## config.mk

```make
export PLATFORM = asap7
export DESIGN_NAME = exec_stage
export DESIGN_NICKNAME = d
export VERILOG_FILES = /design/src/rtl/proc_pkg.sv /design/src/rtl/exec_mul_seq.sv /design/src/rtl/exec_stage.sv
export SDC_FILE = /design/constraint.sdc
export NUM_CORES = 1
export LEC_CHECK = 0
export ABC_AREA = 0
export ABC_CLOCK_PERIOD_IN_PS = 510
export BUFFER_PORTS_ARGS = -buffer_cell BUFx4_ASAP7_75t_R
export CORE_UTILIZATION = 40
export CORNER = TC
export DETAILED_ROUTE_END_ITERATION = 10
export GPL_TIMING_DRIVEN = 0
export PLACE_DENSITY = 0.67
export SLEW_MARGIN = 20
export SYNTH_ARGS = -nofsm -noshare
export SYNTH_HDL_FRONTEND = slang
export SYNTH_SLANG_ARGS = --single-unit
export TNS_END_PERCENT = 50
```

## constraint.sdc

```tcl
# times in ps, capacitances in fF
create_clock -name clk -period 510 [get_ports clk]
set_clock_uncertainty 5 [all_clocks]
set_input_delay 25.5 -clock clk [delete_from_list [all_inputs] [get_ports clk]]
set_output_delay 25.5 -clock clk [all_outputs]
set_load 3 [all_outputs]
```

## src/rtl/proc_pkg.sv

```systemverilog
// Shared processor definitions: datapath/register widths, ALU opcodes and
// the execute-stage FSM state encoding.
package proc_pkg;

  localparam int unsigned DATA_W = 16;
  localparam int unsigned REG_AW = 3;

  typedef enum logic [2:0] {
    OP_ADD = 3'b000,
    OP_SUB = 3'b001,
    OP_AND = 3'b010,
    OP_OR  = 3'b011,
    OP_XOR = 3'b100,
    OP_SHL = 3'b101,
    OP_SHR = 3'b110,
    OP_MUL = 3'b111
  } op_t;

  typedef enum logic [1:0] {
    ST_IDLE = 2'd0,
    ST_MUL  = 2'd1,
    ST_DONE = 2'd2
  } exec_state_t;

endpackage

```

## src/rtl/exec_mul_seq.sv

```systemverilog
// Sequential shift-add multiplier: one multiplier bit per cycle, DW cycles.
// start loads the operands; done is high in the cycle whose clock edge
// retires the last bit, with result already holding the final low-DW product.
module exec_mul_seq
  import proc_pkg::*;
#(
  parameter int DW = DATA_W
) (
  input  logic          clk,
  input  logic          reset,
  input  logic          start,
  input  logic [DW-1:0] a,
  input  logic [DW-1:0] b,
  output logic          done,
  output logic [DW-1:0] result
);

  localparam int CW = $clog2(DW);

  logic          running_q, running_d;
  logic [CW-1:0] cnt_q, cnt_d;
  logic [DW-1:0] mcand_q, mcand_d;
  logic [DW-1:0] mplier_q, mplier_d;
  logic [DW-1:0] acc_q, acc_d;
  logic [DW-1:0] acc_next;

  // Partial-product accumulation for the current multiplier bit
  always_comb begin
    acc_next = acc_q + (mplier_q[0] ? mcand_q : '0);
    done     = running_q && (cnt_q == CW'(DW - 1));
    result   = acc_next;
  end

  // Next-state for the iteration registers
  always_comb begin
    running_d = running_q;
    cnt_d     = cnt_q;
    mcand_d   = mcand_q;
    mplier_d  = mplier_q;
    acc_d     = acc_q;
    if (start) begin
      running_d = 1'b1;
      cnt_d     = '0;
      mcand_d   = a;
      mplier_d  = b;
      acc_d     = '0;
    end else if (running_q) begin
      acc_d    = acc_next;
      mcand_d  = {mcand_q[DW-2:0], 1'b0};
      mplier_d = {1'b0, mplier_q[DW-1:1]};
      cnt_d    = cnt_q + 1'b1;
      if (done) running_d = 1'b0;
    end
  end

  // Iteration state registers
  always_ff @(posedge clk or posedge reset) begin
    if (reset) begin
      running_q <= 1'b0;
      cnt_q     <= '0;
      mcand_q   <= '0;
      mplier_q  <= '0;
      acc_q     <= '0;
    end else begin
      running_q <= running_d;
      cnt_q     <= cnt_d;
      mcand_q   <= mcand_d;
      mplier_q  <= mplier_d;
      acc_q     <= acc_d;
    end
  end

endmodule

```

## src/rtl/exec_stage.sv

```systemverilog
// Execute stage: single-cycle ALU ops with one register-file write per cycle,
// plus an optional 16-cycle sequential multiply.
// Build option: define EXEC_STAGE_MUL_EN to enable op 111 as MUL; otherwise
// op 111 is accepted as a NOP with no write.
module exec_stage
  import proc_pkg::*;
#(
  parameter int DW = DATA_W
) (
  input  logic              clk,
  input  logic              reset,
  input  logic              in_valid,
  output logic              in_ready,
  input  logic [2:0]        op,
  input  logic [REG_AW-1:0] dst,
  input  logic [DW-1:0]     a,
  input  logic [DW-1:0]     b,
  output logic [REG_AW-1:0] ws,
  output logic [DW-1:0]     wd,
  output logic              we,
  output logic              zero,
  output logic              neg,
  output logic              busy
);

  exec_state_t       state_q, state_d;
  logic [REG_AW-1:0] ws_q, ws_d;
  logic [DW-1:0]     wd_q, wd_d;
  logic              zero_q, zero_d;
  logic              neg_q, neg_d;
  logic              accept;
  op_t               op_e;
  logic [DW-1:0]     alu_res;
  logic              mul_start;

`ifdef EXEC_STAGE_MUL_EN
  logic [REG_AW-1:0] mul_dst_q, mul_dst_d;
  logic              mul_done;
  logic [DW-1:0]     mul_result;

  exec_mul_seq #(.DW(DW)) u_mul (
    .clk    (clk),
    .reset  (reset),
    .start  (mul_start),
    .a      (a),
    .b      (b),
    .done   (mul_done),
    .result (mul_result)
  );
`endif

  // Single-cycle ALU result for the operation on the inputs
  always_comb begin
    op_e = op_t'(op);
    case (op_e)
      OP_ADD:  alu_res = a + b;
      OP_SUB:  alu_res = a - b;
      OP_AND:  alu_res = a & b;
      OP_OR:   alu_res = a | b;
      OP_XOR:  alu_res = a ^ b;
      OP_SHL:  alu_res = a << b[3:0];
      OP_SHR:  alu_res = a >> b[3:0];
      default: alu_res = '0;
    endcase
  end

  // FSM and write-port next state; flags change only when a write completes
  always_comb begin
    accept    = in_valid && in_ready;
    state_d   = state_q;
    ws_d      = ws_q;
    wd_d      = wd_q;
    zero_d    = zero_q;
    neg_d     = neg_q;
    mul_start = 1'b0;
`ifdef EXEC_STAGE_MUL_EN
    mul_dst_d = mul_dst_q;
`endif
    case (state_q)
      ST_IDLE, ST_DONE: begin
        state_d = ST_IDLE;
        if (accept) begin
          if (op_e == OP_MUL) begin
`ifdef EXEC_STAGE_MUL_EN
            state_d   = ST_MUL;
            mul_start = 1'b1;
            mul_dst_d = dst;
`else
            state_d   = ST_IDLE;
`endif
          end else begin
            state_d = ST_DONE;
            ws_d    = dst;
            wd_d    = alu_res;
            zero_d  = (alu_res == '0);
            neg_d   = alu_res[DW-1];
          end
        end
      end
      ST_MUL: begin
`ifdef EXEC_STAGE_MUL_EN
        if (mul_done) begin
          state_d = ST_DONE;
          ws_d    = mul_dst_q;
          wd_d    = mul_result;
          zero_d  = (mul_result == '0);
          neg_d   = mul_result[DW-1];
        end
`else
        state_d = ST_IDLE;
`endif
      end
      default: state_d = ST_IDLE;
    endcase
  end

  // State and output registers
  always_ff @(posedge clk or posedge reset) begin
    if (reset) begin
      state_q <= ST_IDLE;
      ws_q    <= '0;
      wd_q    <= '0;
      zero_q  <= 1'b0;
      neg_q   <= 1'b0;
    end else begin
      state_q <= state_d;
      ws_q    <= ws_d;
      wd_q    <= wd_d;
      zero_q  <= zero_d;
      neg_q   <= neg_d;
    end
  end

`ifdef EXEC_STAGE_MUL_EN
  // Destination held across the multiply
  always_ff @(posedge clk or posedge reset) begin
    if (reset) mul_dst_q <= '0;
    else       mul_dst_q <= mul_dst_d;
  end
`endif

  // Output decode
  always_comb begin
    in_ready = (state_q != ST_MUL);
    we       = (state_q == ST_DONE);
    ws       = ws_q;
    wd       = wd_q;
    zero     = zero_q;
    neg      = neg_q;
`ifdef EXEC_STAGE_MUL_EN
    busy     = (state_q == ST_MUL);
`else
    busy     = 1'b0;
`endif
  end

endmodule
```

# Word-level counts from Yosys, hierarchy flattened
# Cells that the tools add are included.
[word_totals] ff_bits=23 input_bits=41 out_inout_bits=24 elab_cells=32
[op_classes] addsub=2 n_eq_ne=9 n_shift=2 mux=4 n_bitwise=4 reduce_logical=6
[ops] cell="16-bit case mux with 7 select lines" n=1
[ops] cell="16-bit adder" n=1
[ops] cell="16-bit AND" n=1
[ops] cell="16-bit zero test" n=1
[ops] cell="16-bit OR" n=1
[ops] cell="16-bit by 4-bit left shift with 16-bit output" n=1
[ops] cell="16-bit by 4-bit >> shifter with 16-bit output" n=1
[ops] cell="16-bit subtractor" n=1
[ops] cell="16-bit XOR" n=1
[ops] cell="3-bit == test, second input constant" n=4
[ops] cell="3-bit by 2-bit == test with 1-bit output, second input constant" n=2
[ops] cell="2-bit two-way mux" n=3
[ops] cell="3-bit by 1-bit == test with 1-bit output, second input constant" n=1
[ops] cell="3-bit zero test" n=1
[ops] cell="3-bit AND reduction" n=1
[ops] cell="2-bit == test, second input constant" n=1
[ops] cell="2-bit zero test" n=1
[ops] cell="2-bit by 1-bit inequality test with 1-bit output, second input constant" n=1
[ops] cell="2-bit OR reduction" n=1
[ops] cell="1-bit logical AND" n=1
[ops] cell="1-bit NOT" n=1

# Depth between registers and ports, before layout
# Gate-level depths: netlist (run 1).
[depth] ltp_word=4 depth_mapped=14 ltp_nobuf=14

# Worst setup path before layout (run 1)
# No wires, ideal clock.
[synth_timing] path_type="input port to flip-flop" from="input b[0]" to="register zero_q (netlist: zero)" t_arrival_ps=446.3 required_time_ps=485.4 setup_slack_ps=39.1 stages=14 cell_sequence="BUFx3 > BUFx2 > NAND2x1 > INVx1 > FAx1 > NOR2x1 > AO221x1 > AND2x2 > XNOR2x2 > OA211x2 > AND5x1 > AND5x1 > AND5x1 > AO22x2"
[synth_via] elab_chain_cells=3 elab_cells_between_ends=9 classes_between="add/sub: 2; shift: 2; mux: 1; bitwise: 3; reduce/logical: 1"
[synth_lines] element="from (decl)" line_no="exec_stage.sv:17" rtl="input logic [DW-1:0] b,"
[synth_lines] element="16-bit subtractor (tied with other cells)" line_no="exec_stage.sv:57" rtl="OP_SUB: alu_res = a - b;"
[synth_lines] element="16-bit case mux with 7 select lines (*)" line_no="exec_stage.sv:55" rtl="case (op_e)"
[synth_lines] element="16-bit zero test (*)" line_no="exec_stage.sv:95" rtl="zero_d = (alu_res == '0);"
[synth_lines] element="to (signal assigned)" line_no="exec_stage.sv:129" rtl="zero_q <= zero_d;"
[synth_lines] element="to (decl)" line_no="exec_stage.sv:29" rtl="logic zero_q, zero_d;"
# Every way passes the cells marked *; elsewhere a longest branch is shown, timed or not.
# A chain may end at the register's enable or synchronous reset.

# Worst setup path in the final report (run 1)
[layout_timing] from="input op[2]" to="register zero_q (netlist: zero)"
[layout_via] elab_chain_cells=3 elab_cells_between_ends=12 classes_between="eq/ne: 7; mux: 1; bitwise: 1; reduce/logical: 3"
[layout_lines] element="from (decl)" line_no="exec_stage.sv:14" rtl="input logic [2:0] op,"
[layout_lines] element="3-bit == test (tied with other cells)" line_no="exec_stage.sv:55"
[layout_lines] element="16-bit case mux with 7 select lines / 1-bit NOT (equally long branches)"
[layout_lines] element="16-bit zero test / 3-bit AND reduction (equally long branches)"
# Parallel ways exist; a longest one is shown, timed or not.

==> metrics.md, run 1 <==
| Metric | Value |
|---|---|
| Depth of the worst register-to-register path | `2` |
| Die Footprint | `245.1 um2` |
| Leakage power of the design | `63.28 nW` |
| Initial Util | `0.4061` |
| Ratio of final minimum period to clock period | `0.9322` |
| Power density over the cells | `3516 nW/um2` |
| Number of buffers inserted by hold repair at cts | `0` |
| Setup repair after global routing missed its margin | `no` |
| Total grt overflow | `0` |
| FMAX | `2.103 GHz` |
| Critical R2R Launch | `wd[14]` |
| Type of the setup path with the least slack | `input pin to flip-flop` |
| Peak supply drop | `1.107 mV` |
| Synthesized-area fraction occupied by xor and xnor cells | `0.08462` |
| Number of distinct library cells after synthesis | `43` |
| Mean number of vias per cell | `7.834` |
| Fraction of final layout cells with drive strength greater than 1 | `0.4353` |
| Main flop type after synthesis | `DFFASRHQNx1_ASAP7_75t_R` |
| Post-synthesis share of cell area spent on full adders, half adders and majority gates | `0.02736` |
| Dpl cells | `about 860` |
| Yosys warns | `1` |
| Mean Syn Cell Area | `between 0.1 and 0.15 um2` |
| Classification of the worst-slack hold path | `input pin to flip-flop` |
| RePlAce Congestion | `0.6417` |
| Number of global-route vias before repair | `5929` |
| Capture endpoint of the worst hold path | `ws[1]` |
| Hold Path Stages | `3` |
| Die Span X | `between 15 and 20 um` |
| Height of the die | `15.66 um` |
| R2R Setup Slk | `between 300 and 400 ps` |
| Area grow syn2layout | `12.35%` |
| Final standard cell count with taps included and fillers excluded | `865` |
| Final core utilization | `0.4563` |
| Hold_ws | `between 10 and 15 ps` |
| Root buf cell | `BUFx4_ASAP7_75t_R` |
| Maximum number of pins on one net before global-route repair | `22` |
| Average routed wire per standard cell | `2.451 um` |
| Antenna diode instance count | `0` |
| Setup TNS | `0 ps` |
| Origin of the worst min-delay path | `dst[1]` |
| Clock net sink count | `21` |
| Endpoint of the most critical register-to-register path | `wd[14]` |
| Drt initial violations | `208` |
| Fraction of post-synthesis cell area in the top cell type by area | `0.1067` |
| M3 WL | `1051 um` |
| CTS tree | `done` |
| Async SR Flop Fraction | `1.000` |
| Fin. max-slew vios | `0` |
| Worst-Skew Late Latency | `52 ps` |
| Syn Inst Count | `691` |
| H-tree levels | `1` |
| Detail Route Antenna Nets | `0` |
| Final Routed Wirelength | `2120 um` |
| Topmost layer with routed signal wires | `M5` |
| Overall fraction of global-route tracks in use | `0.1009` |
| Compound-cell area share of the yosys netlist | `0.3653` |
| Number of buffers on the longest clock path | `2` |
| Number of flip-flops and latches in the synthesized netlist | `21` |
| DRC violation count after routing | `0` |
| Peak fanout along the critical path | `10` |
| Number of buffers added by the clock tree synthesis step | `3` |
| Wire length of the first global-routing pass | `~3200 um` |
| Number of top-level pins | `65` |
| Top cell type by total area after synthesis | `DFFASRHQNx1_ASAP7_75t_R` |
| Routed wl M4 | `between 200 and 250 um` |
| Core outline area | `183.7 um2` |
| Main combinational cell family by area after synthesis | `compound AO/OA/AOI/OAI gates` |
| Post-CTS setup-driven buffer insertion count | `0` |
| Clk slew on worst S/H paths | `22 ps` |
| Post-synthesis cell area | `74.61 um2` |
| Hold violation count in the final report | `0` |
| Endpoint arrival time on the critical path | `506 ps` |
| Synthesized-area fraction occupied by and/or/nand/nor cells | `0.3141` |
| Buffers on Ports | `49` |
| Setup-failing EPs final | `0` |
| Sequential-to-total area share from yosys stat | `0.1067` |
| Required time of the critical path | `541 ps` |
| Actual transition at the worst max-transition pin | `169.5 ps` |
| Top area cells in the synthesized netlist | `DFFASRHQNx1_ASAP7_75t_R (11%), AO21x1_ASAP7_75t_R (8.7%), OA21x2_ASAP7_75t_R (5.9%)` |
| Detailed-router iteration count before antenna repair | `4` |
| Critical path launch point | `op[2]` |
| Resize count post-CTS | `0` |
| Num rows | `50` |
| HPWL Detailed | `1761 um` |
| CP Launch Type | `input pin` |
| Headroom to the max-slew limit | `0.4702` |
| Routed via count | `6776` |
| Post-route minimum period | `475.4 ps` |
| Result of the run | `finished, final reports clean` |
| Sort of element at the end of the critical path | `flip-flop` |
| Sum of routed wire segments on M2 | `799 um` |
| Reported max-cap violation count | `0` |
| Net count of the finished layout | `808` |
-- worst max-delay path by stage --
| stage | endpoint | slack, ps | cells past startpoint |
|---|---|---|---|
| global placement | zero | -19 | 15 |
| floorplan | zero | 39 | 14 |
| finish | zero | 35 | 15 |
| global route | zero | 25 | 15 |
| CTS | zero | 34 | 15 |
| detailed placement | zero | -22 | 15 |
-- cell families (layout without fill, tap and decap cells) --
| family | count (synthesis) | in the layout |
|---|---|---|
| AOI/OAI and AO/OA | 235 | 235 |
| xor gates and xnor gates | 39 | 39 |
| adders and majority gates | 15 | 15 |
| buffers and inverters | 126 | 179 |
| DFF | 21 | 21 |
| other | 2 | 23 |
| and+or+nand+nor | 253 | 253 |
-- cell usage in the layout (no fill, tap or decap), types with 14 or more instances in the layout --
master | netlist | routed
OA211x2_ASAP7_75t_R | 35 | 35
OR4x1_ASAP7_75t_R | 16 | 16
OA21x2_ASAP7_75t_R | 43 | 43
NOR2x1_ASAP7_75t_R | 38 | 38
XNOR2x2_ASAP7_75t_R | 24 | 24
OR2x2_ASAP7_75t_R | 30 | 30
BUFx4_ASAP7_75t_R | 0 | 52
BUFx2_ASAP7_75t_R | 54 | 55
OR3x1_ASAP7_75t_R | 31 | 31
AND2x2_ASAP7_75t_R | 40 | 40
MAJx2_ASAP7_75t_R | 14 | 14
AO21x1_ASAP7_75t_R | 74 | 74
AOI21x1_ASAP7_75t_R | 17 | 17
TIEHIx1_ASAP7_75t_R | 1 | 22
AND3x1_ASAP7_75t_R | 22 | 22
DFFASRHQNx1_ASAP7_75t_R | 21 | 21
INVx1_ASAP7_75t_R | 66 | 66
NAND2x1_ASAP7_75t_R | 46 | 46
-- synthesized netlist by cell type, drive strengths merged (7+ instances only) --
library cell / instances
OA211: 35
OR3: 31
OA21: 43
AO21: 74
AND5: 8
OR4: 17
MAJ: 14
OA31: 7
AOI211: 10
AO221: 8
AND4: 10
AND2: 41
OR2: 30
XNOR2: 28
NOR2: 38
AOI21: 17
BUF: 60
AO22: 8
DFFASRHQN: 21
INV: 66
AND3: 22
XOR2: 11
NAND2: 46
AO32: 8
-- cell type report --
type,count,area [um2]
multi-input cells,542,59.03
inverters,66,2.887
well taps,100,2.916
plain buffers,60,4.636
repair buffers,49,5.001
flip-flops and latches,21,7.961
fillers,1063,99.89
clock buffers,4,0.3791
tie cells,23,1.006
-- sequential cells by signal, summed over array words and instances, names as in the netlist --
name     count
wd          16
ws           3
state_q      1
zero         1
-- power breakdown --
part | total [mW] | internal (mW) | switching [mW]
Combinational | 0.214 | 0.103 | 0.111
Clock | 0.0269 | 0.0126 | 0.0143
Sequential | 0.0535 | 0.0505 | 0.00302
-- per-stage QoR --
step	instance area (um2)	worst slack (ps)	total power [mW]
6_report	83.82	34.59	0.2947
3_3_place_gp	83.44	-18.68	0.2668
3_5_place_dp	83.44	-22.20	0.2675
5_1_grt	83.82	24.63	0.3045
2_1_floorplan	75.52	39.09	0.2228
4_1_cts	83.82	33.89	0.2933
-- worst max-delay path, stage by stage --
cell,delay (ps)
BUFx4_ASAP7_75t_R,27
BUFx2_ASAP7_75t_R,38
OA31x2_ASAP7_75t_R,32
XNOR2x2_ASAP7_75t_R,31
INVx1_ASAP7_75t_R,14
FAx1_ASAP7_75t_R,45
NOR2x1_ASAP7_75t_R,19
AO221x1_ASAP7_75t_R,38
AND2x2_ASAP7_75t_R,24
XNOR2x2_ASAP7_75t_R,28
OA211x2_ASAP7_75t_R,29
AND5x1_ASAP7_75t_R,42
AND5x1_ASAP7_75t_R,42
AND5x1_ASAP7_75t_R,43
AO22x2_ASAP7_75t_R,23
-- metal layers --
layer,vias up,track usage
M7,-,0
M6,0,0
M5,0,0.01758
M4,43,0.01288
M3,470,0.2137
M2,3682,0.2397
M1,2581,-
No activity file was read; power rests on OpenSTA's default activity.
==> run 2, diff against run 1 <==
--- a/config.mk
+++ b/config.mk
@@ -12,7 +12,6 @@
 export CORNER = TC
 export DETAILED_ROUTE_END_ITERATION = 10
 export GPL_TIMING_DRIVEN = 0
-export PLACE_DENSITY = 0.67
 export SLEW_MARGIN = 20
 export SYNTH_ARGS = -nofsm -noshare
 export SYNTH_HDL_FRONTEND = slang
==> metrics.md, run 2 (synthesis gave the netlist of run 1 again) <==
| Metric | Value |
|---|---|
| Routed wl M4 | `223 um` |
| Pre-CTS setup slack | `-22.51 ps` |
| Overall fraction of global-route tracks in use | `0.1059` |
| Share of power burned in registers | `0.181` |
| Ratio of final minimum period to clock period | `0.9408` |
| R2R Setup Slk | `388 ps` |
| Peak supply drop | `approximately 0.99 mV` |
| Most common cell after layout, fill and taps aside | `AO21x1_ASAP7_75t_R` |
| Reported max-cap violation count | `0` |
| Total design power | `295.3 uW` |
| Drt initial violations | `just over 200` |
| Classification of the worst-slack hold path | `input pin to flip-flop` |
| Clk slew on worst S/H paths | `roughly 22 ps` |
| Multi-input gate area in the final layout | `59.03 um2` |
| Root buf cell | `BUFx4_ASAP7_75t_R` |
| CP dominant cell by count | `AND5x1_ASAP7_75t_R` |
| Placed inst area | `between 80 and 90 um2` |
| Number of buffers on the longest clock path | `2` |
| Smallest setup slack after layout | `30.20 ps` |
| Total grt overflow | `0` |
| Number of top-level pins | `65` |
| Leakage power of the design | `approximately 63 nW` |
| Most frequent cells in the layout | `AO21x1_ASAP7_75t_R (74), INVx1_ASAP7_75t_R (66), BUFx2_ASAP7_75t_R (55), BUFx4_ASAP7_75t_R (52), NAND2x1_ASAP7_75t_R (46)` |
| M3 WL | `roughly 1100 um` |
| Sw power | `128.7 uW` |
| List of cells traversed by the critical path | `BUFx4 > BUFx2 > OA31x2 > XNOR2x2 > INVx1 > FAx1 > NOR2x1 > AO221x1 > AND2x2 > XNOR2x2 > OA211x2 > AND5x1 > AND5x1 > AND5x1 > AO22x2` |
| Wire length of the first global-routing pass | `around 3300 um` |
| CP Launch Type | `input pin` |
| Setup repair after global routing missed its margin | `no` |
| Final Routed Wirelength | `2201 um` |
| Height of the die | `15.66 um` |
| Number of buffers inserted by hold repair at cts | `0` |
| Comb pwr share | `0.729` |
| Final std cell area, no fill | `83.82 um2` |
| Flip-flop and latch area | `approximately 8.0 um2` |
| RePlAce Congestion | `0.6394` |
| Sum of routed wire segments on M2 | `805 um` |
| Area grow syn2layout | `12.35%` |
| Number of buffers added by the clock tree synthesis step | `3` |
| Headroom to the max-slew limit | `0.4648` |
| Net count of the finished layout | `808` |
| Highest-delay cell along the critical path | `FAx1_ASAP7_75t_R` |
| Result of the run | `finished, final reports clean` |
| Flip-flop count of the largest register, all copies and words added | `16` |
| Initial Util | `0.4061` |
| Num rows | `50` |
| Relative contribution of the clock network to total power | `0.090` |
| Core outline area | `183.7 um2` |
| Resize count post-CTS | `0` |
| CTS tree | `done` |
| FMAX | `2.084 GHz` |
| Die Footprint | `245.1 um2` |
| Type of the setup path with the least slack | `input pin to flip-flop` |
| Buffers on Ports | `49` |
| Actual transition at the worst max-transition pin | `approximately 170 ps` |
| DRC violation count after routing | `0` |
| Number of global-route vias before repair | `6192` |
| Clock net sink count | `21` |
| Layout filler cell count | `1030` |
| H-tree levels | `1` |
| Peak fanout along the critical path | `10` |
| Die Span X | `15.66 um` |
| Antenna diode instance count | `0` |
| Hold violation count in the final report | `0` |
| HPWL Detailed | `1841 um` |
| Fraction of final layout cells with drive strength greater than 1 | `0.4353` |
| Delay of the slowest cell on the worst path | `44 ps` |
| Routed via count | `6895` |
| Post-CTS setup-driven buffer insertion count | `0` |
| Sort of element at the end of the critical path | `flip-flop` |
| Power density over the cells | `3523 nW/um2` |
| Required time of the critical path | `540 ps` |
| Fin. max-slew vios | `0` |
| Setup-failing EPs final | `0` |
| Mean number of vias per cell | `7.971` |
| Cell-internal power | `166.5 uW` |
| Maximum number of pins on one net before global-route repair | `22` |
| Net switching fraction of the power | `0.4359` |
| Average routed wire per standard cell | `2.545 um` |
| Endpoint arrival time on the critical path | `510 ps` |
| Detailed-router iteration count before antenna repair | `4` |
| Post-route minimum period | `479.8 ps` |
| Detail Route Antenna Nets | `0` |
| Worst-Skew Late Latency | `51 ps` |
-- run 2: cell counts in the layout (fill, tap and decap cells not counted) --
No cell type changed its count.
-- run 2: cell type report --
type	instances	share of cell area
Inverter	66	0.03444
Sequential cell	21	0.09497
Multi-Input combinational cell	542	0.7043
Tie cell	23	0.01200
Buffer	60	0.05531
Tap cell	100	0.03479
Timing Repair Buffer	49	0.05966
Clock buffer	4	0.004523
-- run 2: stage by stage --
stage                 util  TNS, ps  hold slack, ps  cells
finish              0.4563        0           12.21    865
global route        0.4563        0           10.97    865
CTS                 0.4563        0           11.99    865
detailed placement  0.4542   -22.51           54.10    861
global placement    0.4542   -19.94           53.63    861
floorplan                -        0           35.60    712
-- run 2: critical path: cells and delay by family --
| kind | cells | cell delay [ps] |
|---|---|---|
| simple gates | 5 | 170 |
| buf+inv | 3 | 82 |
| compound gates | 4 | 124 |
| xor+xnor | 2 | 60 |
| fa+ha+maj | 1 | 44 |
-- run 2: metal layers --
layer | vias up | global-route usage | part of all wire
M7 | - | 0 | 0
M1 | 2583 | - | -
M3 | 494 | 0.2220 | 0.50
M5 | 0 | 0.02461 | 0.035
M2 | 3769 | 0.2449 | 0.37
M6 | 0 | 0 | 0
M4 | 49 | 0.01803 | 0.10
-- run 2: final timing paths --
check                      startpoint      to  cells past startpoint
min in group asynchronous       reset   ws[1]                      2
min                            dst[1]   ws[1]                      3
max in group asynchronous       reset  wd[10]                      2
min reg2reg                     wd[7]   wd[7]                      1
max reg2reg                    wd[14]  wd[14]                      2
max                             op[2]    zero                     15
-- run 2: power by group through the flow --
stage	Combinational (mW)	Clock, mW	Sequential (mW)
2_1_floorplan	0.168	0	0.0543
3_3_place_gp	0.212	0	0.0547
3_5_place_dp	0.214	0	0.0548
4_1_cts	0.214	0.0270	0.0536
5_1_grt	0.223	0.0282	0.0540
6_report	0.215	0.0266	0.0535
==> run 3, diff against run 2 <==
--- a/config.mk
+++ b/config.mk
@@ -8,6 +8,7 @@
 export ABC_AREA = 0
 export ABC_CLOCK_PERIOD_IN_PS = 510
 export BUFFER_PORTS_ARGS = -buffer_cell BUFx4_ASAP7_75t_R
+export CORE_ASPECT_RATIO = 0.8
 export CORE_UTILIZATION = 40
 export CORNER = TC
 export DETAILED_ROUTE_END_ITERATION = 10
==> metrics.md, run 3 (synthesis gave the netlist of run 1 again) <==
| Metric | Value |
|---|---|
| Maximum number of pins on one net before global-route repair | `22` |
| Endpoint of the most critical register-to-register path | `wd[14]` |
| Mean number of vias per cell | `8.271` |
| Hold_ws | `12.12 ps` |
| Setup-failing EPs final | `0` |
| Headroom to the max-slew limit | `0.4695` |
| Result of the run | `finished, final reports clean` |
| CP Launch Type | `input pin` |
| Peak supply drop | `1.752 mV` |
| Share of power burned in registers | `0.181` |
| Net count of the finished layout | `808` |
| Fin. max-slew vios | `0` |
| Total design power | `between 200 and 300 uW` |
| Detail Route Antenna Nets | `0` |
| Most frequent cells in the layout | `AO21x1_ASAP7_75t_R (74), INVx1_ASAP7_75t_R (66), BUFx2_ASAP7_75t_R (55), BUFx4_ASAP7_75t_R (52), NAND2x1_ASAP7_75t_R (46)` |
| Die Span X | `17.27 um` |
| Critical R2R Launch | `wd[14]` |
| Required time of the critical path | `540 ps` |
| Clock net sink count | `21` |
| Num rows | `44` |
| Average routed wire per standard cell | `2.625 um` |
| Final standard cell count with taps included and fillers excluded | `around 850` |
| Most common cell after layout, fill and taps aside | `AO21x1_ASAP7_75t_R` |
| Power density over the cells | `3544 nW/um2` |
| HPWL Detailed | `1854 um` |
| Routed via count | `approximately 7000` |
| Overall fraction of global-route tracks in use | `0.1084` |
| Relative contribution of the clock network to total power | `0.089` |
| DRC violation count after routing | `0` |
| Setup repair after global routing missed its margin | `no` |
| Total grt overflow | `0` |
| Number of global-route vias before repair | `6157` |
| Placed inst area | `83.09 um2` |
| Fraction of final layout cells with drive strength greater than 1 | `0.4353` |
| Dpl cells | `849` |
| Comb pwr share | `0.730` |
| Post-route minimum period | `477.4 ps` |
| Reported max-cap violation count | `0` |
| Root buf cell | `BUFx4_ASAP7_75t_R` |
| Smallest setup slack after layout | `between 30 and 40 ps` |
| Layout filler cell count | `slightly above 1000` |
| Type of the setup path with the least slack | `input pin to flip-flop` |
| Wire length of the first global-routing pass | `3388 um` |
| Sort of element at the end of the critical path | `flip-flop` |
| Final core utilization | `0.4614` |
| Cell class contributing the biggest share of worst-path delay | `simple AND/OR/NAND/NOR gates` |
| Cell-internal power | `166.5 uW` |
| Delay of the slowest cell on the worst path | `44 ps` |
| Die Footprint | `approximately 250 um2` |
| Worst-Skew Late Latency | `51 ps` |
| Height of the die | `~14 um` |
| CP dominant cell by count | `AND5x1_ASAP7_75t_R` |
| Number of buffers inserted by hold repair at cts | `0` |
| List of cells traversed by the critical path | `BUFx4 > BUFx2 > OA31x2 > XNOR2x2 > INVx1 > FAx1 > NOR2x1 > AO221x1 > AND2x2 > XNOR2x2 > OA211x2 > AND5x1 > AND5x1 > AND5x1 > AO22x2` |
| Antenna diode instance count | `0` |
| Flip-flop count of the largest register, all copies and words added | `16` |
| R2R Setup Slk | `389 ps` |
| H-tree levels | `1` |
| Capture endpoint of the worst hold path | `ws[2]` |
| Ratio of final minimum period to clock period | `0.9360` |
| Net switching fraction of the power | `0.4368` |
| Clk slew on worst S/H paths | `around 22 ps` |
| Number of buffers on the longest clock path | `2` |
| Actual transition at the worst max-transition pin | `169.7 ps` |
| FMAX | `between 2 and 2.5 GHz` |
| Endpoint arrival time on the critical path | `507 ps` |
| Resize count post-CTS | `0` |
| Sum of buffers and inverters on the critical path | `3` |
| Area grow syn2layout | `11.88%` |
| Final Routed Wirelength | `2239 um` |
| Detailed-router iteration count before antenna repair | `4` |
| Leakage power of the design | `63.28 nW` |
| Post-CTS setup-driven buffer insertion count | `0` |
| Number of top-level pins | `65` |
| Classification of the worst-slack hold path | `input pin to flip-flop` |
| Hold Path Stages | `3` |
| CTS tree | `done` |
| Drt initial violations | `around 180` |
| Origin of the worst min-delay path | `dst[2]` |
| Logic depth of the worst path, buffers included | `15` |
| Pre-CTS setup slack | `-23.15 ps` |
| Hold violation count in the final report | `0` |
| Final std cell area, no fill | `83.47 um2` |
| Peak fanout along the critical path | `10` |
| Highest-delay cell along the critical path | `FAx1_ASAP7_75t_R` |
| Core outline area | `about 180 um2` |
| Number of buffers added by the clock tree synthesis step | `3` |
| Setup TNS | `0 ps` |
| Initial Util | `0.4124` |
| Depth of the worst register-to-register path | `2` |
| Buffers on Ports | `49` |
| RePlAce Congestion | `approximately 0.63` |
| Sw power | `approximately 130 uW` |
## run 3: cell counts in the layout (fill, tap and decap cells not counted)
No cell type changed its count.
## run 3: worst max path at each step
stage                      from    to  slack [ps]
after floorplan            b[0]  zero          39
after global placement    op[2]  zero         -20
after detailed placement  op[2]  zero         -23
after CTS                 op[2]  zero          33
after global routing      op[2]  zero          23
final                     op[2]  zero          33
## run 3: tightest hold or removal path: stages
cell	delay [ps]
BUFx4_ASAP7_75t_R	22
OR2x2_ASAP7_75t_R	22
OA21x2_ASAP7_75t_R	16
## run 3: per-layer routing
layer / vias up / routed length (um) / global-route usage
M7: - / 0 / 0
M6: 0 / 0 / 0
M5: 0 / 29 / 0.009346
M4: 39 / 292 / 0.03088
M3: 596 / 1042 / 0.2164
M2: 3836 / 874 / 0.2654
M1: 2584 / - / -
## run 3: area by class of cell
| cell class | count | area, um2 | area share |
|---|---|---|---|
| Buffer | 60 | 4.636 | 0.05555 |
| Tie cell | 23 | 1.006 | 0.01205 |
| Timing Repair Buffer | 49 | 5.001 | 0.05991 |
| Sequential cell | 21 | 7.961 | 0.09537 |
| Multi-Input combinational cell | 542 | 59.03 | 0.7072 |
| Tap cell | 88 | 2.566 | 0.03074 |
| Inverter | 66 | 2.887 | 0.03459 |
| Clock buffer | 4 | 0.3791 | 0.004541 |
## run 3: power by group through the flow
stage	clock (mW)	sequential (mW)	combinational, mW
4_1_cts	0.0269	0.0536	0.214
3_5_place_dp	0	0.0548	0.214
2_1_floorplan	0	0.0543	0.168
6_report	0.0263	0.0535	0.216
5_1_grt	0.0285	0.0540	0.224
3_3_place_gp	0	0.0547	0.213
